Note: the PDK is modified. The flow below ran on IHP SG13G2 with a modified .lib file, in which the cells' delays, pin capacitances and power were randomly rescaled. The results are therefore not those of the original IHP SG13G2. The other PDK files (.lef, .gds, wire RC) are unchanged.

[src/rtl/logic_gate_unit_if.sv]
// logic_gate_unit_if: stream bundle for the logic_gate_unit stage.
//   Producer side : in_valid, in_ready, op, acc_mode, a, b
//   Consumer side : out_valid, out_ready, s, zero, ones, parity
//   master modport: the environment that drives operands and accepts results
//   slave modport : the logic unit itself
interface logic_gate_unit_if #(
  parameter int WIDTH = 8
);
  logic             in_valid;
  logic             in_ready;
  logic [2:0]       op;
  logic             acc_mode;
  logic [WIDTH-1:0] a;
  logic [WIDTH-1:0] b;
  logic             out_valid;
  logic             out_ready;
  logic [WIDTH-1:0] s;
  logic             zero;
  logic             ones;
  logic             parity;

  modport master (
    output in_valid, op, acc_mode, a, b, out_ready,
    input  in_ready, out_valid, s, zero, ones, parity
  );

  modport slave (
    input  in_valid, op, acc_mode, a, b, out_ready,
    output in_ready, out_valid, s, zero, ones, parity
  );
endinterface

[src/rtl/logic_gate_unit.sv]
// logic_gate_unit: registered WIDTH-bit bitwise logic stage, one beat deep.
//   clk   : rising-edge clock
//   rst_n : synchronous active-low reset
//   bus   : logic_gate_unit_if.slave
//           in_valid/in_ready handshake carries op, acc_mode, a, b;
//           out_valid/out_ready handshake carries s and the zero/ones/parity flags.
// The left operand is either a or the internal accumulator, which always
// captures the last accepted result so successive beats can chain reductions.
module logic_gate_unit #(
  parameter int WIDTH = 8
) (
  input  logic                clk,
  input  logic                rst_n,
  logic_gate_unit_if.slave    bus
);

  // Bitwise operation selected by op.
  function automatic logic [WIDTH-1:0] gate_f(
    input logic [2:0]       op_i,
    input logic [WIDTH-1:0] l_i,
    input logic [WIDTH-1:0] r_i
  );
    logic [WIDTH-1:0] res;
    case (op_i)
      3'd0:    res = l_i & r_i;
      3'd1:    res = l_i | r_i;
      3'd2:    res = l_i ^ r_i;
      3'd3:    res = ~(l_i & r_i);
      3'd4:    res = ~(l_i | r_i);
      3'd5:    res = ~(l_i ^ r_i);
      3'd6:    res = l_i & ~r_i;
      3'd7:    res = l_i;
      default: res = l_i;
    endcase
    return res;
  endfunction

  // Odd-parity indicator: 1 when the word has an odd number of ones.
  function automatic logic parity_f(input logic [WIDTH-1:0] v_i);
    return ^v_i;
  endfunction

  logic [WIDTH-1:0] s_q, s_d;
  logic [WIDTH-1:0] acc_q, acc_d;
  logic             out_valid_q, out_valid_d;
  logic             zero_q, zero_d;
  logic             ones_q, ones_d;
  logic             parity_q, parity_d;

  logic             in_ready_s;
  logic             accept_s;
  logic [WIDTH-1:0] left_s;
  logic [WIDTH-1:0] result_s;

  // Handshake decode, operand select and next-state computation.
  always_comb begin
    s_d         = s_q;
    acc_d       = acc_q;
    out_valid_d = out_valid_q;
    zero_d      = zero_q;
    ones_d      = ones_q;
    parity_d    = parity_q;

    // Space is available when the output slot is empty or drains this cycle.
    in_ready_s = !out_valid_q || bus.out_ready;
    accept_s   = bus.in_valid && in_ready_s;
    left_s     = bus.acc_mode ? acc_q : bus.a;
    result_s   = gate_f(bus.op, left_s, bus.b);

    if (accept_s) begin
      // A new beat wins over a simultaneous drain, keeping out_valid high.
      s_d         = result_s;
      acc_d       = result_s;
      out_valid_d = 1'b1;
      zero_d      = (result_s == {WIDTH{1'b0}});
      ones_d      = &result_s;
      parity_d    = parity_f(result_s);
    end else if (out_valid_q && bus.out_ready) begin
      out_valid_d = 1'b0;
    end else begin
      out_valid_d = out_valid_q;
    end
  end

  // State registers; reset drops any pending result and clears the accumulator.
  always_ff @(posedge clk) begin
    if (!rst_n) begin
      s_q         <= {WIDTH{1'b0}};
      acc_q       <= {WIDTH{1'b0}};
      out_valid_q <= 1'b0;
      zero_q      <= 1'b0;
      ones_q      <= 1'b0;
      parity_q    <= 1'b0;
    end else begin
      s_q         <= s_d;
      acc_q       <= acc_d;
      out_valid_q <= out_valid_d;
      zero_q      <= zero_d;
      ones_q      <= ones_d;
      parity_q    <= parity_d;
    end
  end

  assign bus.in_ready  = in_ready_s;
  assign bus.out_valid = out_valid_q;
  assign bus.s         = s_q;
  assign bus.zero      = zero_q;
  assign bus.ones      = ones_q;
  assign bus.parity    = parity_q;

endmodule
[src/flat_wrapper.sv]
// flat-port wrapper written by rule: the top's interface ports become plain ports
module logic_gate_unit_flat 
#(
  parameter int WIDTH = 8
)
  (clk, rst_n, bus_in_valid, bus_op, bus_acc_mode, bus_a, bus_b, bus_out_ready, bus_in_ready, bus_out_valid, bus_s, bus_zero, bus_ones, bus_parity);
  logic_gate_unit_if #(.WIDTH(WIDTH)) bus_i ();
  input  logic clk;
  input  logic rst_n;
  input wire logic [$bits(bus_i.in_valid)-1:0] bus_in_valid;
  input wire logic [$bits(bus_i.op)-1:0] bus_op;
  input wire logic [$bits(bus_i.acc_mode)-1:0] bus_acc_mode;
  input wire logic [$bits(bus_i.a)-1:0] bus_a;
  input wire logic [$bits(bus_i.b)-1:0] bus_b;
  input wire logic [$bits(bus_i.out_ready)-1:0] bus_out_ready;
  output wire logic [$bits(bus_i.in_ready)-1:0] bus_in_ready;
  output wire logic [$bits(bus_i.out_valid)-1:0] bus_out_valid;
  output wire logic [$bits(bus_i.s)-1:0] bus_s;
  output wire logic [$bits(bus_i.zero)-1:0] bus_zero;
  output wire logic [$bits(bus_i.ones)-1:0] bus_ones;
  output wire logic [$bits(bus_i.parity)-1:0] bus_parity;
  assign bus_i.in_valid = bus_in_valid;
  assign bus_i.op = bus_op;
  assign bus_i.acc_mode = bus_acc_mode;
  assign bus_i.a = bus_a;
  assign bus_i.b = bus_b;
  assign bus_i.out_ready = bus_out_ready;
  assign bus_in_ready = bus_i.in_ready;
  assign bus_out_valid = bus_i.out_valid;
  assign bus_s = bus_i.s;
  assign bus_zero = bus_i.zero;
  assign bus_ones = bus_i.ones;
  assign bus_parity = bus_i.parity;
  logic_gate_unit #(.WIDTH(WIDTH)) u_core (.clk(clk), .rst_n(rst_n), .bus(bus_i));
endmodule
[config.mk]
export PLATFORM = ihp-sg13g2
export DESIGN_NAME = logic_gate_unit_flat
export DESIGN_NICKNAME = d
export VERILOG_FILES = /design/src/rtl/logic_gate_unit_if.sv /design/src/rtl/logic_gate_unit.sv /design/src/flat_wrapper.sv
export SDC_FILE = /design/constraint.sdc
export NUM_CORES = 1
export LEC_CHECK = 0
export BUFFER_PORTS_ARGS = -buffer_cell sg13g2_buf_4
export CAP_MARGIN = 20
export CORE_UTILIZATION = 50
export DETAILED_ROUTE_END_ITERATION = 10
export LIB_FILES = /design/modified/sg13g2_stdcell_typ_1p20V_25C.lib
export PLACE_DENSITY_LB_ADDON = 0.1
export SLEW_MARGIN = 10
export SYNTH_ARGS = -nofsm -noshare
export SYNTH_HDL_FRONTEND = slang
export SYNTH_SLANG_ARGS = --single-unit
[constraint.sdc]
create_clock -name clk -period 2.35 [get_ports clk]
set_input_delay 0.235 -clock clk [delete_from_list [all_inputs] [get_ports clk]]
set_output_delay 0.235 -clock clk [all_outputs]
set_load 0.05 [all_outputs]
[ihp-sg13g2_excerpts/config.mk]
# From ihp-sg13g2/config.mk (excerpt)
# The design's config.mk overrides what is set with ?=.
export DONT_USE_CELLS += \
sg13g2_lgcp_1 \
sg13g2_sighold \
sg13g2_slgcp_1 \
sg13g2_dfrbp_2
export IO_PLACER_V ?= Metal2
export IO_PLACER_H ?= Metal3
export MIN_ROUTING_LAYER    ?= Metal2
export MAX_ROUTING_LAYER    ?= Metal5
[ihp-sg13g2_excerpts/tech.lef]
# From ihp-sg13g2/lef/sg13g2_tech.lef (excerpt)
LAYER Metal2
  TYPE ROUTING ;
  DIRECTION VERTICAL ;
  PITCH 0.48 ;
  WIDTH 0.20 ;
END Metal2
LAYER Metal3
  TYPE ROUTING ;
  DIRECTION HORIZONTAL ;
  PITCH 0.42 ;
  WIDTH 0.20 ;
END Metal3
LAYER Metal4
  TYPE ROUTING ;
  DIRECTION VERTICAL ;
  PITCH 0.48 ;
  WIDTH 0.20 ;
END Metal4
LAYER Metal5
  TYPE ROUTING ;
  DIRECTION HORIZONTAL ;
  PITCH 0.42 ;
  WIDTH 0.20 ;
END Metal5
# From ihp-sg13g2/lef/sg13g2_stdcell.lef (excerpt)
SITE CoreSite
  CLASS CORE ;
  SIZE 0.48 BY 3.78 ;
END CoreSite
[ihp-sg13g2_excerpts/setRC.tcl]
# From ihp-sg13g2/setRC.tcl (excerpt)
# Resistance in kohm and capacitance in pF, per um of wire. Final timing uses extracted values instead.
set_layer_rc -layer Metal2 -resistance 2.53519E-03 -capacitance 1.69121E-04
set_layer_rc -layer Metal3 -resistance 1.54329E-03 -capacitance 1.82832E-04
set_layer_rc -layer Metal4 -resistance 6.31424E-04 -capacitance 1.66454E-04
set_layer_rc -layer Metal5 -resistance 6.84051E-04 -capacitance 8.57431E-05
set_wire_rc -signal -resistance 2.07259E-03 -capacitance 1.73072E-04
set_wire_rc -clock -resistance 2.48603E-03 -capacitance 1.44812E-04
[ihp-sg13g2_excerpts/modified/cells.lib]
/* Modified .lib (not the original IHP SG13G2 values) */
/* Excerpt of the modified library that the flow read. It holds, for a selection of cell families,
   the type with the most total area after synthesis (run 1). Some cells of the worst setup path
   after synthesis (run 1) are included. Some of that path's arcs have their delay table, with only
   the index points near the path's slews and loads. Of an arc's conditions, only those that set its
   delay on the path are kept. The other tables are samples, cut to their first index points. Other
   cells, attributes and tables are omitted. */
/* /design/modified/sg13g2_stdcell_typ_1p20V_25C.lib (modified) */
library (sg13g2_stdcell_typ_1p20V_25C) {
  delay_model : table_lookup;
  capacitive_load_unit (1,pf);
  leakage_power_unit : "1pW";
  time_unit : "1ns";
  voltage_unit : "1V";
  nom_voltage : 1.2;
  power_lut_template (POWER_7x7ds1) {
    variable_1 : input_transition_time;
    variable_2 : total_output_net_capacitance;
  }
  lu_table_template (TIMING_DELAY_7x7ds1) {
    variable_1 : input_net_transition;
    variable_2 : total_output_net_capacitance;
  }
  power_lut_template (passive_POWER_7x1ds1) {
    variable_1 : input_transition_time;
  }
  cell (sg13g2_a22oi_1) {
    area : 10.8486;
    cell_leakage_power : 99.9828;
    pin (Y) {
      direction : "output";
      function : "!((A1*A2)+(B1*B2))";
      timing () {
        related_pin : "A1";
        timing_sense : negative_unate;
        timing_type : combinational;
        cell_rise (TIMING_DELAY_7x7ds1) {
          index_1 ("0.0186, 0.0966, 0.174");
          index_2 ("0.001, 0.0234, 0.039");
          values ( \
            "0.0865205, 0.29688, 0.441186", \
            "0.131245, 0.35017, 0.495072", \
            "0.157841, 0.394526, 0.540725" \
          );
        }
      }
    }
    pin (A1) {
      direction : "input";
      capacitance : 0.00341397;
    }
    pin (A2) {
      direction : "input";
      capacitance : 0.00340526;
    }
    pin (B1) {
      direction : "input";
      capacitance : 0.00334166;
    }
    pin (B2) {
      direction : "input";
      capacitance : 0.00331693;
    }
  }
  cell (sg13g2_and2_1) {
    area : 9.072;
    cell_leakage_power : 115.592;
    pin (X) {
      direction : "output";
      function : "(A*B)";
      timing () {
        related_pin : "B";
        timing_sense : positive_unate;
        timing_type : combinational;
        cell_rise (TIMING_DELAY_7x7ds1) {
          index_1 ("0.0966, 0.174");
          index_2 ("0.001, 0.0234, 0.039");
          values ( \
            "0.164887, 0.277691, 0.348397", \
            "0.199033, 0.313778, 0.384577" \
          );
        }
      }
    }
    pin (A) {
      direction : "input";
      capacitance : 0.00261884;
    }
    pin (B) {
      direction : "input";
      capacitance : 0.0026122;
    }
  }
  cell (sg13g2_buf_1) {
    area : 7.2576;
    pin (X) {
      direction : "output";
      function : "A";
      timing () {
        related_pin : "A";
        timing_sense : positive_unate;
        timing_type : combinational;
        cell_rise (TIMING_DELAY_7x7ds1) {
          index_1 ("0.3294, 0.6408, 1.263");
          index_2 ("0.039, 0.0648, 0.108");
          values ( \
            "0.337275, 0.435382, 0.599826", \
            "0.4002, 0.498183, 0.662016", \
            "0.490738, 0.587938, 0.751993" \
          );
        }
      }
    }
    pin (A) {
      direction : "input";
      capacitance : 0.00233129;
    }
  }
  cell (sg13g2_buf_8) {
    area : 23.5872;
    cell_leakage_power : 332.491;
    pin (X) {
      direction : "output";
      function : "A";
    }
    pin (A) {
      direction : "input";
      capacitance : 0.00882275;
    }
  }
  cell (sg13g2_dfrbpq_1) {
    area : 48.9888;
    cell_leakage_power : 321.625;
    pin (Q) {
      direction : "output";
      function : "IQ";
      timing () {
        related_pin : "CLK";
        timing_sense : non_unate;
        timing_type : rising_edge;
        cell_rise (TIMING_DELAY_7x7ds1) {
          index_1 ("0.0186, 0.0966");
          index_2 ("0.0234, 0.039, 0.0648, 0.108");
          values ( \
            "0.301316, 0.360226, 0.457969, 0.620546", \
            "0.353195, 0.412262, 0.509519, 0.672203" \
          );
        }
      }
    }
    pin (CLK) {
      direction : "input";
      capacitance : 0.00232653;
      internal_power () {
        rise_power (passive_POWER_7x1ds1) {
          index_1 ("0.0186, 0.0966, 0.174");
          values ( \
            "0.0152446, 0.0147115, 0.0147479" \
          );
        }
      }
    }
    pin (D) {
      direction : "input";
      capacitance : 0.00119248;
    }
    pin (RESET_B) {
      direction : "input";
      capacitance : 0.00427279;
    }
    ff (IQ,IQN) {
      clear : "RESET_B'";
      clocked_on : "CLK";
      next_state : "D";
    }
  }
  cell (sg13g2_inv_1) {
    area : 5.4432;
    cell_leakage_power : 35.2818;
    pin (Y) {
      direction : "output";
      function : "!(A)";
      timing () {
        related_pin : "A";
        timing_sense : negative_unate;
        timing_type : combinational;
        cell_rise (TIMING_DELAY_7x7ds1) {
          index_1 ("0.0186, 0.0966");
          index_2 ("0.001, 0.0234");
          values ( \
            "0.0302301, 0.124798", \
            "0.0585551, 0.187247" \
          );
        }
      }
    }
    pin (A) {
      direction : "input";
      capacitance : 0.00329757;
    }
  }
  cell (sg13g2_mux2_1) {
    area : 18.144;
    cell_leakage_power : 219.242;
    pin (X) {
      direction : "output";
      function : "(!S*A0)+(S*A1)";
      timing () {
        related_pin : "A0";
        timing_sense : positive_unate;
        timing_type : combinational;
        cell_rise (TIMING_DELAY_7x7ds1) {
          index_1 ("0.0186, 0.0966");
          index_2 ("0.001, 0.0234, 0.039");
          values ( \
            "0.100314, 0.189982, 0.246345", \
            "0.145406, 0.235497, 0.291982" \
          );
        }
      }
      internal_power () {
        related_pin : "S";
        rise_power (POWER_7x7ds1) {
          index_1 ("0.0186, 0.0966, 0.174");
          index_2 ("0.001, 0.0234");
          values ( \
            "0.00989368, 0.0103085", \
            "0.00979412, 0.0101879", \
            "0.00976011, 0.0100768" \
          );
        }
      }
    }
    pin (A0) {
      direction : "input";
      capacitance : 0.00330885;
    }
    pin (A1) {
      direction : "input";
      capacitance : 0.00343269;
    }
    pin (S) {
      direction : "input";
      capacitance : 0.00600987;
    }
  }
  cell (sg13g2_nand2_1) {
    area : 7.2576;
    cell_leakage_power : 56.0595;
    pin (Y) {
      direction : "output";
      function : "!(A*B)";
      timing () {
        related_pin : "B";
        timing_sense : negative_unate;
        timing_type : combinational;
        cell_rise (TIMING_DELAY_7x7ds1) {
          index_1 ("0.3294, 0.6408");
          index_2 ("0.001, 0.0234, 0.039");
          values ( \
            "0.128599, 0.340197, 0.434525", \
            "0.162572, 0.461209, 0.587976" \
          );
        }
        cell_fall (TIMING_DELAY_7x7ds1) {
          index_1 ("0.0966, 0.174, 0.3294");
          index_2 ("0.001, 0.0234, 0.039");
          values ( \
            "0.0913324, 0.252542, 0.351178", \
            "0.113176, 0.300429, 0.403923", \
            "0.14127, 0.378807, 0.495252" \
          );
        }
      }
    }
    pin (A) {
      direction : "input";
      capacitance : 0.00331882;
    }
    pin (B) {
      direction : "input";
      capacitance : 0.00342484;
    }
  }
  cell (sg13g2_nand2b_1) {
    area : 9.072;
    pin (Y) {
      direction : "output";
      function : "!(!A_N*B)";
      timing () {
        related_pin : "B";
        timing_sense : negative_unate;
        timing_type : combinational;
        cell_fall (TIMING_DELAY_7x7ds1) {
          index_1 ("0.174, 0.3294");
          index_2 ("0.0234, 0.039, 0.0648, 0.108");
          values ( \
            "0.304211, 0.408426, 0.572924, 0.844268", \
            "0.382148, 0.499133, 0.675152, 0.952625" \
          );
        }
      }
    }
    pin (A_N) {
      direction : "input";
      capacitance : 0.00257851;
    }
    pin (B) {
      direction : "input";
      capacitance : 0.00347918;
    }
  }
  cell (sg13g2_nor2b_2) {
    area : 12.7008;
    cell_leakage_power : 210.27;
    pin (Y) {
      direction : "output";
      function : "!(A+!B_N)";
      timing () {
        related_pin : "A";
        timing_sense : negative_unate;
        timing_type : combinational;
        cell_rise (TIMING_DELAY_7x7ds1) {
          index_1 ("0.0186, 0.0966, 0.174");
          index_2 ("0.001, 0.0468");
          values ( \
            "0.0531489, 0.288768", \
            "0.0887582, 0.34988", \
            "0.106747, 0.407972" \
          );
        }
      }
    }
    pin (A) {
      direction : "input";
      capacitance : 0.00504777;
    }
    pin (B_N) {
      direction : "input";
      capacitance : 0.00238562;
    }
  }
  cell (sg13g2_o21ai_1) {
    area : 9.072;
    cell_leakage_power : 124.107;
    pin (Y) {
      direction : "output";
      function : "!((A1+A2)*B1)";
      timing () {
        related_pin : "B1";
        timing_sense : negative_unate;
        timing_type : combinational;
        when : "(!A1 * A2)";
        cell_rise (TIMING_DELAY_7x7ds1) {
          index_1 ("0.0966, 0.174, 0.3294");
          index_2 ("0.001, 0.0234");
          values ( \
            "0.0729883, 0.214994", \
            "0.091268, 0.267837", \
            "0.117175, 0.352701" \
          );
        }
      }
      internal_power () {
        related_pin : "B1";
        rise_power (POWER_7x7ds1) {
          index_1 ("0.0186, 0.0966, 0.174");
          index_2 ("0.001, 0.0234");
          values ( \
            "0.00265826, 0.00346437", \
            "0.00241752, 0.00309389", \
            "0.00265026, 0.00286683" \
          );
        }
      }
    }
    pin (A1) {
      direction : "input";
      capacitance : 0.00418072;
    }
    pin (A2) {
      direction : "input";
      capacitance : 0.00414234;
    }
    pin (B1) {
      direction : "input";
      capacitance : 0.00397994;
    }
  }
  cell (sg13g2_or2_1) {
    area : 9.072;
    cell_leakage_power : 108.001;
    pin (X) {
      direction : "output";
      function : "(A+B)";
      timing () {
        related_pin : "A";
        timing_sense : positive_unate;
        timing_type : combinational;
        cell_rise (TIMING_DELAY_7x7ds1) {
          index_1 ("0.0186, 0.0966");
          index_2 ("0.001, 0.0234, 0.039");
          values ( \
            "0.0834227, 0.181065, 0.245346", \
            "0.138425, 0.236841, 0.301201" \
          );
        }
      }
    }
    pin (A) {
      direction : "input";
      capacitance : 0.00212313;
    }
    pin (B) {
      direction : "input";
      capacitance : 0.00197552;
    }
  }
  cell (sg13g2_tiehi) {
    area : 7.2576;
    cell_leakage_power : 31.3557;
    pin (L_HI) {
      direction : "output";
      function : "1";
    }
  }
  cell (sg13g2_xnor2_1) {
    area : 14.5152;
    cell_leakage_power : 155.814;
    pin (Y) {
      direction : "output";
      function : "!(A^B)";
      timing () {
        related_pin : "A";
        timing_sense : non_unate;
        timing_type : combinational;
        cell_rise (TIMING_DELAY_7x7ds1) {
          index_1 ("0.0186, 0.0966, 0.174");
          index_2 ("0.001, 0.0234");
          values ( \
            "0.0592917, 0.203192", \
            "0.0893122, 0.238255", \
            "0.107961, 0.26854" \
          );
        }
      }
    }
    pin (A) {
      direction : "input";
      capacitance : 0.00505961;
    }
    pin (B) {
      direction : "input";
      capacitance : 0.00457948;
    }
  }
}
The following results are with the modified .lib, not the original.
==> Word-level counts from Yosys, hierarchy flattened <==
Index checks and enable logic that the tools add are counted.
{ "totals": {"inputBits": 24, "elab_cells": 33, "ff_bits": 12, "out_inout_bits": 13} }
{ "classes": {"eq_ne": 7, "n_reduce_logical": 9, "mux": 4, "n_bitwise": 8} }
{ "op_table": {"columns": ["cell", "n"], "rows": [
  ["one-hot mux 8 bit (8 select lines)", 1],
  ["inverter 8 bit", 4],
  ["AND 8 bit", 2],
  ["== test 3 bit (second input constant)", 4],
  ["logical NOT 8 bit", 1],
  ["2-to-1 mux 8 bit", 1],
  ["OR 8 bit", 1],
  ["AND reduction 8 bit", 1],
  ["parity 8 bit", 1],
  ["XOR 8 bit", 1],
  ["== test 3 x 2 -> 1 bit (second input constant)", 2],
  ["== test 3 x 1 -> 1 bit (second input constant)", 1],
  ["logical NOT 3 bit", 1],
  ["logical AND 1 bit", 2],
  ["2-to-1 mux 1 bit", 2],
  ["nonzero test 2 bit", 1],
  ["logical NOT 1 bit", 1],
  ["logical OR 1 bit", 1]
]} }

==> Longest topological paths before layout <==
Gate-level depths: netlist (run 1).
{ "depth": {"ltp_word": 5, "mapped_depth": 11, "depth_no_buf": 9} }

==> Worst setup path after synthesis (run 1) <==
No wires, ideal clock.
{ "synth_path": {"path_type": "register to register", "start": "reg u_core.out_valid_q, in the netlist u_core.bus.out_valid", "end": "reg u_core.ones_q, in the netlist u_core.bus.ones", "synth_period_minus_slack_ns": 2.561, "path_slack_ns": -0.211, "path_buffers": 1, "path_stages_with_launch": 7, "setup_ns": 0.166, "arrival_ns": 2.395, "t_required_ns": 2.184, "cell_sequence": "dfrbpq_1 -> nand2b_1 -> nand2_1 -> buf_1 -> nand2_1 -> o21ai_1 -> and2_1"} }
{ "synth_between": {"elab_chain_len": 3} }
{ "synth_rtl": {"columns": ["element", "line", "rtl"], "rows": [
  ["start: declaration", "logic_gate_unit.sv:45", "logic out_valid_q, out_valid_d;"],
  ["start signal: assignment", "logic_gate_unit.sv:97", "out_valid_q <= out_valid_d;"],
  ["logical NOT 1 bit", "logic_gate_unit.sv:65", "in_ready_s = !out_valid_q || bus.out_ready;"],
  ["logical OR 1 bit", "logic_gate_unit.sv:65", null],
  ["via bus_in_ready", "flat_wrapper.sv:16", "output wire logic [$bits(bus_i.in_ready)-1:0] bus_in_ready;"],
  ["logical AND 1 bit", "logic_gate_unit.sv:66", "accept_s = bus.in_valid && in_ready_s;"],
  ["end signal: assignment", "logic_gate_unit.sv:99", "ones_q <= ones_d;"],
  ["end: declaration", "logic_gate_unit.sv:47", "logic ones_q, ones_d;"]
]} }
The timed path passes the listed nets, and every way through them passes these cells.
A chain may end at the register's enable or synchronous reset.

==> The excerpt's cells in the synthesized netlist (run 1) <==
{ "synth_cells_by_type": {"columns": ["lib_cell", "n", "area_um2"], "rows": [
  ["dfrbpq_1", 12, 587.9],
  ["o21ai_1", 39, 353.8],
  ["mux2_1", 17, 308.4],
  ["nand2_1", 17, 123.4],
  ["a22oi_1", 10, 108.5],
  ["and2_1", 10, 90.7],
  ["xnor2_1", 5, 72.6],
  ["buf_8", 3, 70.8],
  ["nand2b_1", 4, 36.3],
  ["nor2b_2", 2, 25.4],
  ["or2_1", 2, 18.1],
  ["buf_1", 2, 14.5],
  ["inv_1", 2, 10.9],
  ["tiehi", 1, 7.3],
  ["types not in the excerpt (13)", 32, 333.8],
  ["total", 158, 2162.4]
]} }

==> Worst setup path after synthesis (run 1), arc by arc <==
No wires, ideal clock.
{ "synth_launch": {"path_type": "register to register", "launch_clk_at_ns": 0.0000} }
{ "synth_path_arcs": {"columns": ["lib_cell", "arc", "edges", "input_transition_ns", "output_load_pF", "arc_delay_ns"], "rows": [
  ["dfrbpq_1", "CLK -> Q", "rise -> rise", 0.0000, 0.0536, 0.4032],
  ["nand2b_1", "B -> Y", "rise -> fall", 0.3049, 0.0633, 0.6488],
  ["nand2_1", "B -> Y", "fall -> rise", 0.5828, 0.0385, 0.5554],
  ["buf_1", "A -> X", "rise -> rise", 0.4382, 0.0406, 0.3653],
  ["nand2_1", "B -> Y", "rise -> fall", 0.2398, 0.0039, 0.1518],
  ["o21ai_1", "B1 -> Y", "fall -> rise", 0.1217, 0.0027, 0.0903],
  ["and2_1", "B -> X", "rise -> rise", 0.1297, 0.0012, 0.1804]
]} }
{ "synth_path_end": {"arrival_ns": 2.3953, "t_required_ns": 2.1839, "path_slack_ns": -0.2114} }

The following results are with the modified .lib, not the original.
==> flow_metrics.py, run 1 <==
metrics = {
    "min_path": {
        "hold-path-endpoint": "u_core.bus.s[5]$_SDFFE_PN0P_",
        "min-delay-start": "rst_n",
        "whs_path_depth": 2,
        "hold_class": "input pin to flop",
    },
    "route": {
        "viasPerCell": 6.00,
        "dr.pass1.iters": 4,
        "metal2_length_mm": 2.77,
        "wire_per_inst_microns": 21.3,
        "via_count": 1357,
        "route.metal3.wl_mm": 1.87,
        "dr_wl_metal4_microns": 173,
        "ant_nets": 0,
        "wl_mm": 4.82,
        "drt_iter0_drc": 104,
        "drc_errors": 0,
    },
    "die": {
        "initial_core_util_pct": 51.6,
        "fp.dieH_microns": 101,
        "core_sq_um": 4190,
        "tap_cells": 0,
        "die_w_microns": 101,
        "die_area_sq_um": 10200,
        "rows": 17,
        "io_pins": 37,
    },
    "global_routing": {
        "track_usage_pct": 6.79,
        "grt_max_degree": 9,
        "grt_overflow": 0,
        "grt_pass1_wl_mm": 7.81,
        "antenna_found_initial": 0,
        "grt_pass1_vias": 1373,
    },
    "cts": {
        "cts_tree": "built",
        "clk_latency_ps": 230,
        "clockRootBuffer": "buf_2",
        "path_clk_slew_ps": 90,
        "cts_sinks": 12,
        "cts_buffers": 3,
        "h-tree-depth": 1,
        "cts_max_path_buffers": 2,
    },
    "yosys": {
        "synth.largest_area_cell": "dfrbpq_1",
        "synth_top_cell_area_share_pct": 27.2,
        "ys_warn_count": 1,
        "synth.area.top_cells": "dfrbpq_1, o21ai_1, mux2_1",
        "seq_area_frac_synth_pct": 27.2,
        "yosys_register_bits": 12,
        "synth_cells": 158,
        "synth_cell_types": 27,
        "avgSynthCellArea_sq_um": 13.7,
        "syn_area_sq_um": 2160,
    },
    "setup_path": {
        "reg2reg_to": "u_core.bus.ones$_SDFFE_PN0P_",
        "critPathMaxFanout": 4,
        "r2r_start": "u_core.bus.s[6]$_SDFFE_PN0P_",
        "cp_slowest_cell": "nand4_1",
        "worstPathArrival_ps": 2260,
        "worst_path_dominant_cell_family": "simple AND/OR/NAND/NOR gates",
        "cp.required_ps": 2430,
        "reg2regPathDepth": 8,
        "regToRegSetupSlack_ps": 170,
        "cp.buffers_inverters": 0,
        "endpoint_kind": "flop",
        "slowest_delay_ps": 320,
        "critPathLaunchType": "flop",
        "path_common_cell": "o21ai_1",
        "worstPathCellList": "mux2_2 > nor3_1 > nand2b_1 > a22oi_1 > o21ai_1 > nand4_1 > o21ai_1 > and2_1",
        "critPathKind": "flop to flop",
    },
    "power": {
        "switchingPower_uw": 179,
        "p_clk_share_pct": 9.4,
        "power.total_uw": 753,
        "p_leak_uw": 0.0578,
        "comb_power_share_pct": 35.6,
        "max-vdd-ir-drop_v": 0.00330,
        "switching_share_pct": 23.8,
        "p_int_uw": 574,
        "p_per_area_nw_per_um2": 261,
        "seqPwrFrac_pct": 55.0,
    },
    "timing": {
        "max_freq_ghz": 0.458,
        "slew_viol_final": 0,
        "timing.setup.tns_ps": 0,
        "drv_fanout": 0,
        "tightest_slew_ps": 385,
        "setup_viol": 0,
        "fin_crit_sh_pct": 92.9,
        "fin_ws_ps": 166,
        "skew_ps": 7.33,
        "hold_viol": 0,
        "min_period_ps": 2180,
        "relSlewSlack_pct": 84.7,
    },
    "cells_and_area": {
        "layout.nets": 252,
        "final_cell_area_sq_um": 2890,
        "insertedDiodeCount": 0,
        "area_delta_synth_final_pct": 33.5,
        "layout-drive-gt1-share_pct": 22.1,
        "fillers": 237,
    },
    "placement": {
        "place_hpwl_mm": 4.00,
        "place.gp.congestion": 0.478,
        "dp_worst_setup_slack_ps": -92.5,
        "io_buffers": 36,
        "dpl-instance-area_sq_um": 2850,
    },
    "outcome": {
        "outcome": "complete, no violations",
    },
    "run": {
        "max_cap_violations": 0,
    },
}
==> power groups by stage <==
stage               registers, uW  logic (uW)  clock network, uW
finish                        414         268               70.7
global route                  415         288               77.3
CTS                           414         264               70.7
detailed placement            424         262                  0
global placement              423         256                  0
floorplan                     449         144                  0
==> cell usage in the layout (no fill, tap or decap), types with 4 or more instances in the layout <==
cell / count
o21ai_1: 39
and2_1: 10
xnor2_1: 5
a22oi_1: 10
a21oi_1: 9
nand2b_1: 4
tiehi: 12
nand2_1: 16
buf_4: 38
dfrbpq_1: 11
buf_1: 23
buf_2: 6
mux2_1: 16
==> layout make-up <==
cell class | instances | area (sq um) | share of cell area [%]
multi-input cells | 133 | 1430 | 49.4
clock buffers | 3 | 27.2 | 0.943
tie cells | 12 | 87.1 | 3.02
repair buffers | 64 | 746 | 25.8
flip-flops and latches | 12 | 590 | 20.4
inverters | 2 | 10.9 | 0.377
==> cells by family after synthesis <==
kind of cell           share of synthesized area (%)
AO/OA/AOI/OAI                                   25.2
AND/OR/NAND/NOR                                 20.9
multiplexers                                    14.3
flip-flops                                      27.2
buffers and inverters                           6.80
XOR/XNOR                                        5.37
other                                          0.336
==> worst max-delay path by stage <==
| stage | start | to | slack (ps) | cells past startpoint |
|---|---|---|---|---|
| 5_1_grt | bus_op[1] | u_core.bus.parity$_SDFFE_PN0P_ | -30 | 12 |
| 4_1_cts | bus_op[1] | u_core.bus.ones$_SDFFE_PN0P_ | 140 | 11 |
| 6_report | u_core.bus.s[6]$_SDFFE_PN0P_ | u_core.bus.ones$_SDFFE_PN0P_ | 170 | 8 |
| 3_5_place_dp | bus_op[1] | u_core.bus.parity$_SDFFE_PN0P_ | -90 | 12 |
| 3_3_place_gp | bus_op[1] | u_core.bus.ones$_SDFFE_PN0P_ | -60 | 11 |
| 2_1_floorplan | u_core.bus.out_valid$_SDFFE_PN0P_ | u_core.bus.ones$_SDFFE_PN0P_ | 50 | 6 |
==> synth_stat cells (all sizes together) <==
master	number
dfrbpq	12
xnor2	5
a22oi	10
xor2	3
nand2b	4
or3	1
nor4	2
or2	2
nor2b	3
tiehi	1
o21ai	39
nor3	1
a21oi	9
nand2	17
nor2	3
nand3	3
mux2	17
nand4	3
nand3b	1
inv	2
and2	10
buf	10
==> flip-flops by register name, summed over array words and instances, names as in the netlist <==
register / flops
u_core.bus.s: 8
u_core.bus.zero: 1
u_core.bus.ones: 1
u_core.bus.parity: 1
u_core.bus.out_valid: 1
==> routing by layer <==
layer   track usage (%)  share of wire (%)  up-vias
Metal1                -                  -      705
Metal2             18.8                 58      621
Metal3             9.42                 39       31
Metal4            0.149                3.6        0
Metal5                0                  0        -
==> per-stage QoR <==
stage          utilization [%]  instances  hold slack (ps)
6_report                  68.8        226              253
3_3_place_gp              67.9        222              423
4_1_cts                   68.6        225              251
3_5_place_dp              67.9        222              444
2_1_floorplan                -        169              381
5_1_grt                   68.8        226              241
==> repair_timing <==
action,4_1_cts,5_1_grt
setup buffers,0,1
gates resized for setup,0,2
hold endpoints to repair,0,0
hold buffers,0,0
setup endpoints to repair,0,2
(Power assumes the default switching activity.)
==> run 2: changes to the inputs <==
--- a/config.mk
+++ b/config.mk
@@ -10,7 +10,8 @@
 export CORE_UTILIZATION = 50
 export DETAILED_ROUTE_END_ITERATION = 10
 export LIB_FILES = /design/modified/sg13g2_stdcell_typ_1p20V_25C.lib
-export PLACE_DENSITY_LB_ADDON = 0.1
+export PLACE_DENSITY = 0.73
+export REMOVE_ABC_BUFFERS = 1
 export SLEW_MARGIN = 10
 export SYNTH_ARGS = -nofsm -noshare
 export SYNTH_HDL_FRONTEND = slang
The following results are with the modified .lib, not the original.
==> flow_metrics.py, run 2 (same netlist as run 1, synthesis figures left out) <==
metrics = {
    "route": {
        "dr_wl_metal4_microns": 134,
        "dr.pass1.iters": 4,
        "drt_iter0_drc": 111,
        "route.metal3.wl_mm": 1.94,
        "wl_mm": 5.34,
        "drc_errors": 0,
        "top_layer_used": "Metal4",
        "viasPerCell": 5.80,
        "ant_nets": 0,
        "wire_per_inst_microns": 22.0,
        "via_count": 1409,
        "metal2_length_mm": 3.27,
    },
    "cells_and_area": {
        "final_common_cell": "o21ai_1",
        "layout-drive-gt1-share_pct": 22.6,
        "layout_common_cells": "o21ai_1, buf_4, buf_1",
        "area_delta_synth_final_pct": 45.0,
        "fin_util_pct": 74.7,
        "fillers": 218,
        "largest_reg_flops": 8,
        "insertedDiodeCount": 0,
        "layout.nets": 269,
    },
    "min_path": {
        "min-delay-start": "rst_n",
        "hold_class": "input pin to flop",
    },
    "global_routing": {
        "antenna_found_initial": 0,
        "track_usage_pct": 7.10,
        "grt_max_degree": 9,
        "grt_overflow": 0,
        "grt_pass1_wl_mm": 8.08,
        "grt_pass1_vias": 1357,
    },
    "timing": {
        "fin_crit_sh_pct": 96.5,
        "drv_fanout": 0,
        "relSlewSlack_pct": 81.5,
        "slew_viol_final": 0,
        "hold_viol": 0,
        "setup_viol": 0,
        "skew_ps": 4.22,
        "tightest_slew_ps": 464,
        "rsz0062_at_grt": "true",
        "max_freq_ghz": 0.441,
        "min_period_ps": 2270,
    },
    "setup_path": {
        "critPathMaxFanout": 8,
        "critPathLaunchType": "input pin",
        "regToRegSetupSlack_ps": 140,
        "setup.worst_path.start": "bus_op[2]",
        "cp.required_ps": 2420,
        "endpoint_kind": "flop",
        "r2r_start": "u_core.bus.s[6]$_SDFFE_PN0P_",
        "worstPathArrival_ps": 2340,
        "critPathKind": "input pin to flop",
    },
    "cts": {
        "cts_tree": "built",
        "cts_max_path_buffers": 2,
        "clockRootBuffer": "buf_2",
        "clk_latency_ps": 230,
        "ctsHoldBuffers": 0,
        "path_clk_slew_ps": 90,
        "cts_buffers": 3,
        "h-tree-depth": 1,
        "cts_sinks": 12,
    },
    "run": {
        "max_cap_violations": 0,
    },
    "die": {
        "rows": 17,
        "core_sq_um": 4190,
        "die_w_microns": 101,
        "fp.dieH_microns": 101,
        "initial_core_util_pct": 51.6,
        "io_pins": 37,
        "die_area_sq_um": 10200,
        "tap_cells": 0,
    },
    "outcome": {
        "outcome": "complete, no violations",
    },
    "placement": {
        "io_buffers": 36,
        "place.gp.congestion": 0.496,
        "place_hpwl_mm": 4.10,
    },
    "power": {
        "max-vdd-ir-drop_v": 0.00715,
        "power.total_uw": 781,
        "p_per_area_nw_per_um2": 249,
        "p_leak_uw": 0.0523,
    },
}
==> run 2: final cells by class <==
type / instances / area, sq um / area share (%)
Multi-Input combinational cell: 133 / 1430 / 45.7
Timing Repair Buffer: 81 / 983 / 31.4
Sequential cell: 12 / 588 / 18.8
Clock buffer: 3 / 27.2 / 0.868
Tie cell: 12 / 87.1 / 2.78
Inverter: 2 / 16.3 / 0.521
==> run 2: timing repair <==
action | CTS | global route
pin swaps | 3 | 14
gates resized for setup | 3 | 10
endpoints found under the setup margin | 2 | 3
setup buffers | 5 | 9
==> run 2: where the power goes <==
group / total (uW) / internal, uW / switching (uW)
Sequential: 415 / 406 / 8.24
Clock: 67.7 / 31.7 / 36.0
Combinational: 298 / 158 / 140
Total: 781 / 597 / 184
==> run 2: final timing paths <==
check	to	cells past startpoint
min	u_core.bus.out_valid$_SDFFE_PN0P_	2
max	u_core.bus.ones$_SDFFE_PN0P_	12
min reg2reg	u_core.bus.parity$_SDFFE_PN0P_	2
max reg2reg	u_core.bus.parity$_SDFFE_PN0P_	10
==> run 2: critical path, cell delays in order <==
cell and delay (ps):
buf_16 80, buf_8 100, buf_2 160, o21ai_1 100, o21ai_1 110, a21oi_1 180
o21ai_1 190, buf_1 160, nor4_2 290, nand4_1 290, o21ai_1 240, and2_1 200
==> run 2: layer usage <==
layer / vias up / global-route usage (%)
Metal4: 0 / 0
Metal1: 737 / -
Metal2: 627 / 20.9
Metal5: - / 0
Metal3: 45 / 9.08
==> run 2: stage by stage <==
stage	cell area (sq um)	setup slack [ps]	instances	hold slack (ps)	setup TNS, ps
final	3140	82.5	243	268	0
after CTS	2990	21.6	235	271	0
after floorplan	2110	-242	159	368	-1820
after global placement	2900	-195	227	433	-483
after global routing	3140	-78.3	243	262	-159
after detailed placement	2900	-335	227	443	-862
==> run 3: changes to the inputs <==
--- a/config.mk
+++ b/config.mk
@@ -9,8 +9,9 @@
 export CAP_MARGIN = 20
 export CORE_UTILIZATION = 50
 export DETAILED_ROUTE_END_ITERATION = 10
+export GPL_ROUTABILITY_DRIVEN = 0
 export LIB_FILES = /design/modified/sg13g2_stdcell_typ_1p20V_25C.lib
-export PLACE_DENSITY = 0.73
+export PLACE_DENSITY = 0.76
 export REMOVE_ABC_BUFFERS = 1
 export SLEW_MARGIN = 10
 export SYNTH_ARGS = -nofsm -noshare
The following results are with the modified .lib, not the original.
==> flow_metrics.py, run 3 (same netlist as run 1, synthesis figures left out) <==
metrics = {
    "route": {
        "drc_errors": 0,
        "wire_per_inst_microns": 22.1,
        "viasPerCell": 5.82,
        "via_count": 1363,
        "dr.pass1.iters": 4,
        "drt_iter0_drc": 76,
        "ant_nets": 0,
        "wl_mm": 5.16,
    },
    "cells_and_area": {
        "largest_reg_flops": 8,
        "final_cell_area_sq_um": 3040,
        "area_delta_synth_final_pct": 40.7,
        "insertedDiodeCount": 0,
        "final_common_cell": "o21ai_1",
        "layout-drive-gt1-share_pct": 23.1,
        "layout.nets": 260,
        "layout_common_cells": "o21ai_1, buf_4, buf_1",
    },
    "cts": {
        "clk_latency_ps": 230,
        "cts_max_path_buffers": 2,
        "clockRootBuffer": "buf_2",
        "cts_tree": "built",
        "cts_buffers": 3,
        "path_clk_slew_ps": 90,
        "cts_sinks": 12,
        "h-tree-depth": 1,
        "ctsHoldBuffers": 0,
    },
    "min_path": {
        "hold-path-endpoint": "u_core.bus.s[4]$_SDFFE_PN0P_",
        "hold_class": "input pin to flop",
        "whs_path_depth": 2,
        "min-delay-start": "rst_n",
    },
    "timing": {
        "max_freq_ghz": 0.439,
        "setup_viol": 0,
        "fin_ws_ps": 73.0,
        "hold_viol": 0,
        "tightest_slew_ps": 407,
        "drv_fanout": 0,
        "fin_crit_sh_pct": 96.9,
        "relSlewSlack_pct": 83.8,
        "slew_viol_final": 0,
        "skew_ps": 2.71,
        "min_period_ps": 2280,
    },
    "setup_path": {
        "worst_path_dominant_cell_family": "simple AND/OR/NAND/NOR gates",
        "r2r_start": "u_core.bus.s[6]$_SDFFE_PN0P_",
        "cp.buffers_inverters": 3,
        "endpoint_kind": "flop",
        "cp.required_ps": 2400,
        "slowest_delay_ps": 380,
        "worstPathCellList": "buf_16 > or2_2 > buf_4 > o21ai_1 > a21oi_1 > o21ai_1 > buf_1 > nand3b_1 > nor4_2 > a21oi_1 > nor2b_1",
        "cp_slowest_cell": "o21ai_1",
        "regToRegSetupSlack_ps": 200,
        "critPathMaxFanout": 8,
        "reg2reg_to": "u_core.bus.zero$_SDFFE_PN0P_",
        "critPathLaunchType": "input pin",
        "critPathKind": "input pin to flop",
        "worstPathArrival_ps": 2330,
        "path_depth": 11,
        "reg2regPathDepth": 9,
    },
    "die": {
        "io_pins": 37,
        "fp.dieH_microns": 101,
        "die_w_microns": 101,
        "tap_cells": 0,
        "die_area_sq_um": 10200,
        "initial_core_util_pct": 51.6,
        "core_sq_um": 4190,
        "rows": 17,
    },
    "power": {
        "p_leak_uw": 0.0569,
        "max-vdd-ir-drop_v": 0.00304,
        "p_per_area_nw_per_um2": 254,
        "power.total_uw": 773,
    },
    "global_routing": {
        "grt_pass1_vias": 1299,
        "grt_pass1_wl_mm": 7.83,
        "grt_max_degree": 9,
        "antenna_found_initial": 0,
        "track_usage_pct": 6.98,
        "grt_overflow": 0,
    },
    "outcome": {
        "outcome": "complete, no violations",
    },
    "placement": {
        "place_hpwl_mm": 4.05,
        "io_buffers": 36,
        "dp_worst_setup_slack_ps": -251,
        "dpl-instance-area_sq_um": 2840,
    },
    "run": {
        "max_cap_violations": 0,
    },
}
run 3: how the worst max path moves through the flow:
| stage | startpoint | to | slack, ps |
|---|---|---|---|
| 2_1_floorplan | u_core.bus.out_valid$_SDFFE_PN0P_ | u_core.bus.zero$_SDFFE_PN0P_ | -240 |
| 3_3_place_gp | bus_op[1] | u_core.bus.ones$_SDFFE_PN0P_ | -190 |
| 3_5_place_dp | bus_op[1] | u_core.bus.ones$_SDFFE_PN0P_ | -250 |
| 4_1_cts | bus_op[1] | u_core.bus.ones$_SDFFE_PN0P_ | 3 |
| 5_1_grt | bus_op[1] | u_core.bus.zero$_SDFFE_PN0P_ | -90 |
| 6_report | bus_op[1] | u_core.bus.zero$_SDFFE_PN0P_ | 70 |
run 3: per-stage QoR:
step	TNS, ps	hold WS [ps]	std cells	utilization, %
global route	-169	250	234	72.5
floorplan	-1820	368	159	-
global placement	-261	440	219	67.8
detailed placement	-472	434	219	67.8
CTS	0	264	223	68.6
finish	0	264	234	72.5
run 3: metal layers:
| metal | track usage, % | part of all wire (%) | wire [microns] | up-vias |
|---|---|---|---|---|
| Metal3 | 8.93 | 36 | 1870 | 36 |
| Metal1 | - | - | - | 717 |
| Metal2 | 20.4 | 60 | 3110 | 610 |
| Metal4 | 0.0997 | 3.5 | 181 | 0 |
| Metal5 | 0 | 0 | 0 | - |
run 3: final cells by class:
type | instances | area (sq um)
Multi-Input combinational cell | 133 | 1430
Fill cell | 204 | 1150
Timing Repair Buffer | 72 | 894
Sequential cell | 12 | 588
Tie cell | 12 | 87.1
Clock buffer | 3 | 27.2
Inverter | 2 | 12.7
run 3: what timing repair did:
item,CTS,global route
pin swaps,0,6
hold endpoints to repair,0,0
endpoints found under the setup margin,1,3
gates resized for setup,0,10
setup buffers,1,11
run 3: power breakdown:
group | internal, uW | total [uW] | switching [uW]
Combinational | 150 | 288 | 138
Clock | 31.9 | 71.8 | 39.9
Sequential | 405 | 414 | 8.19
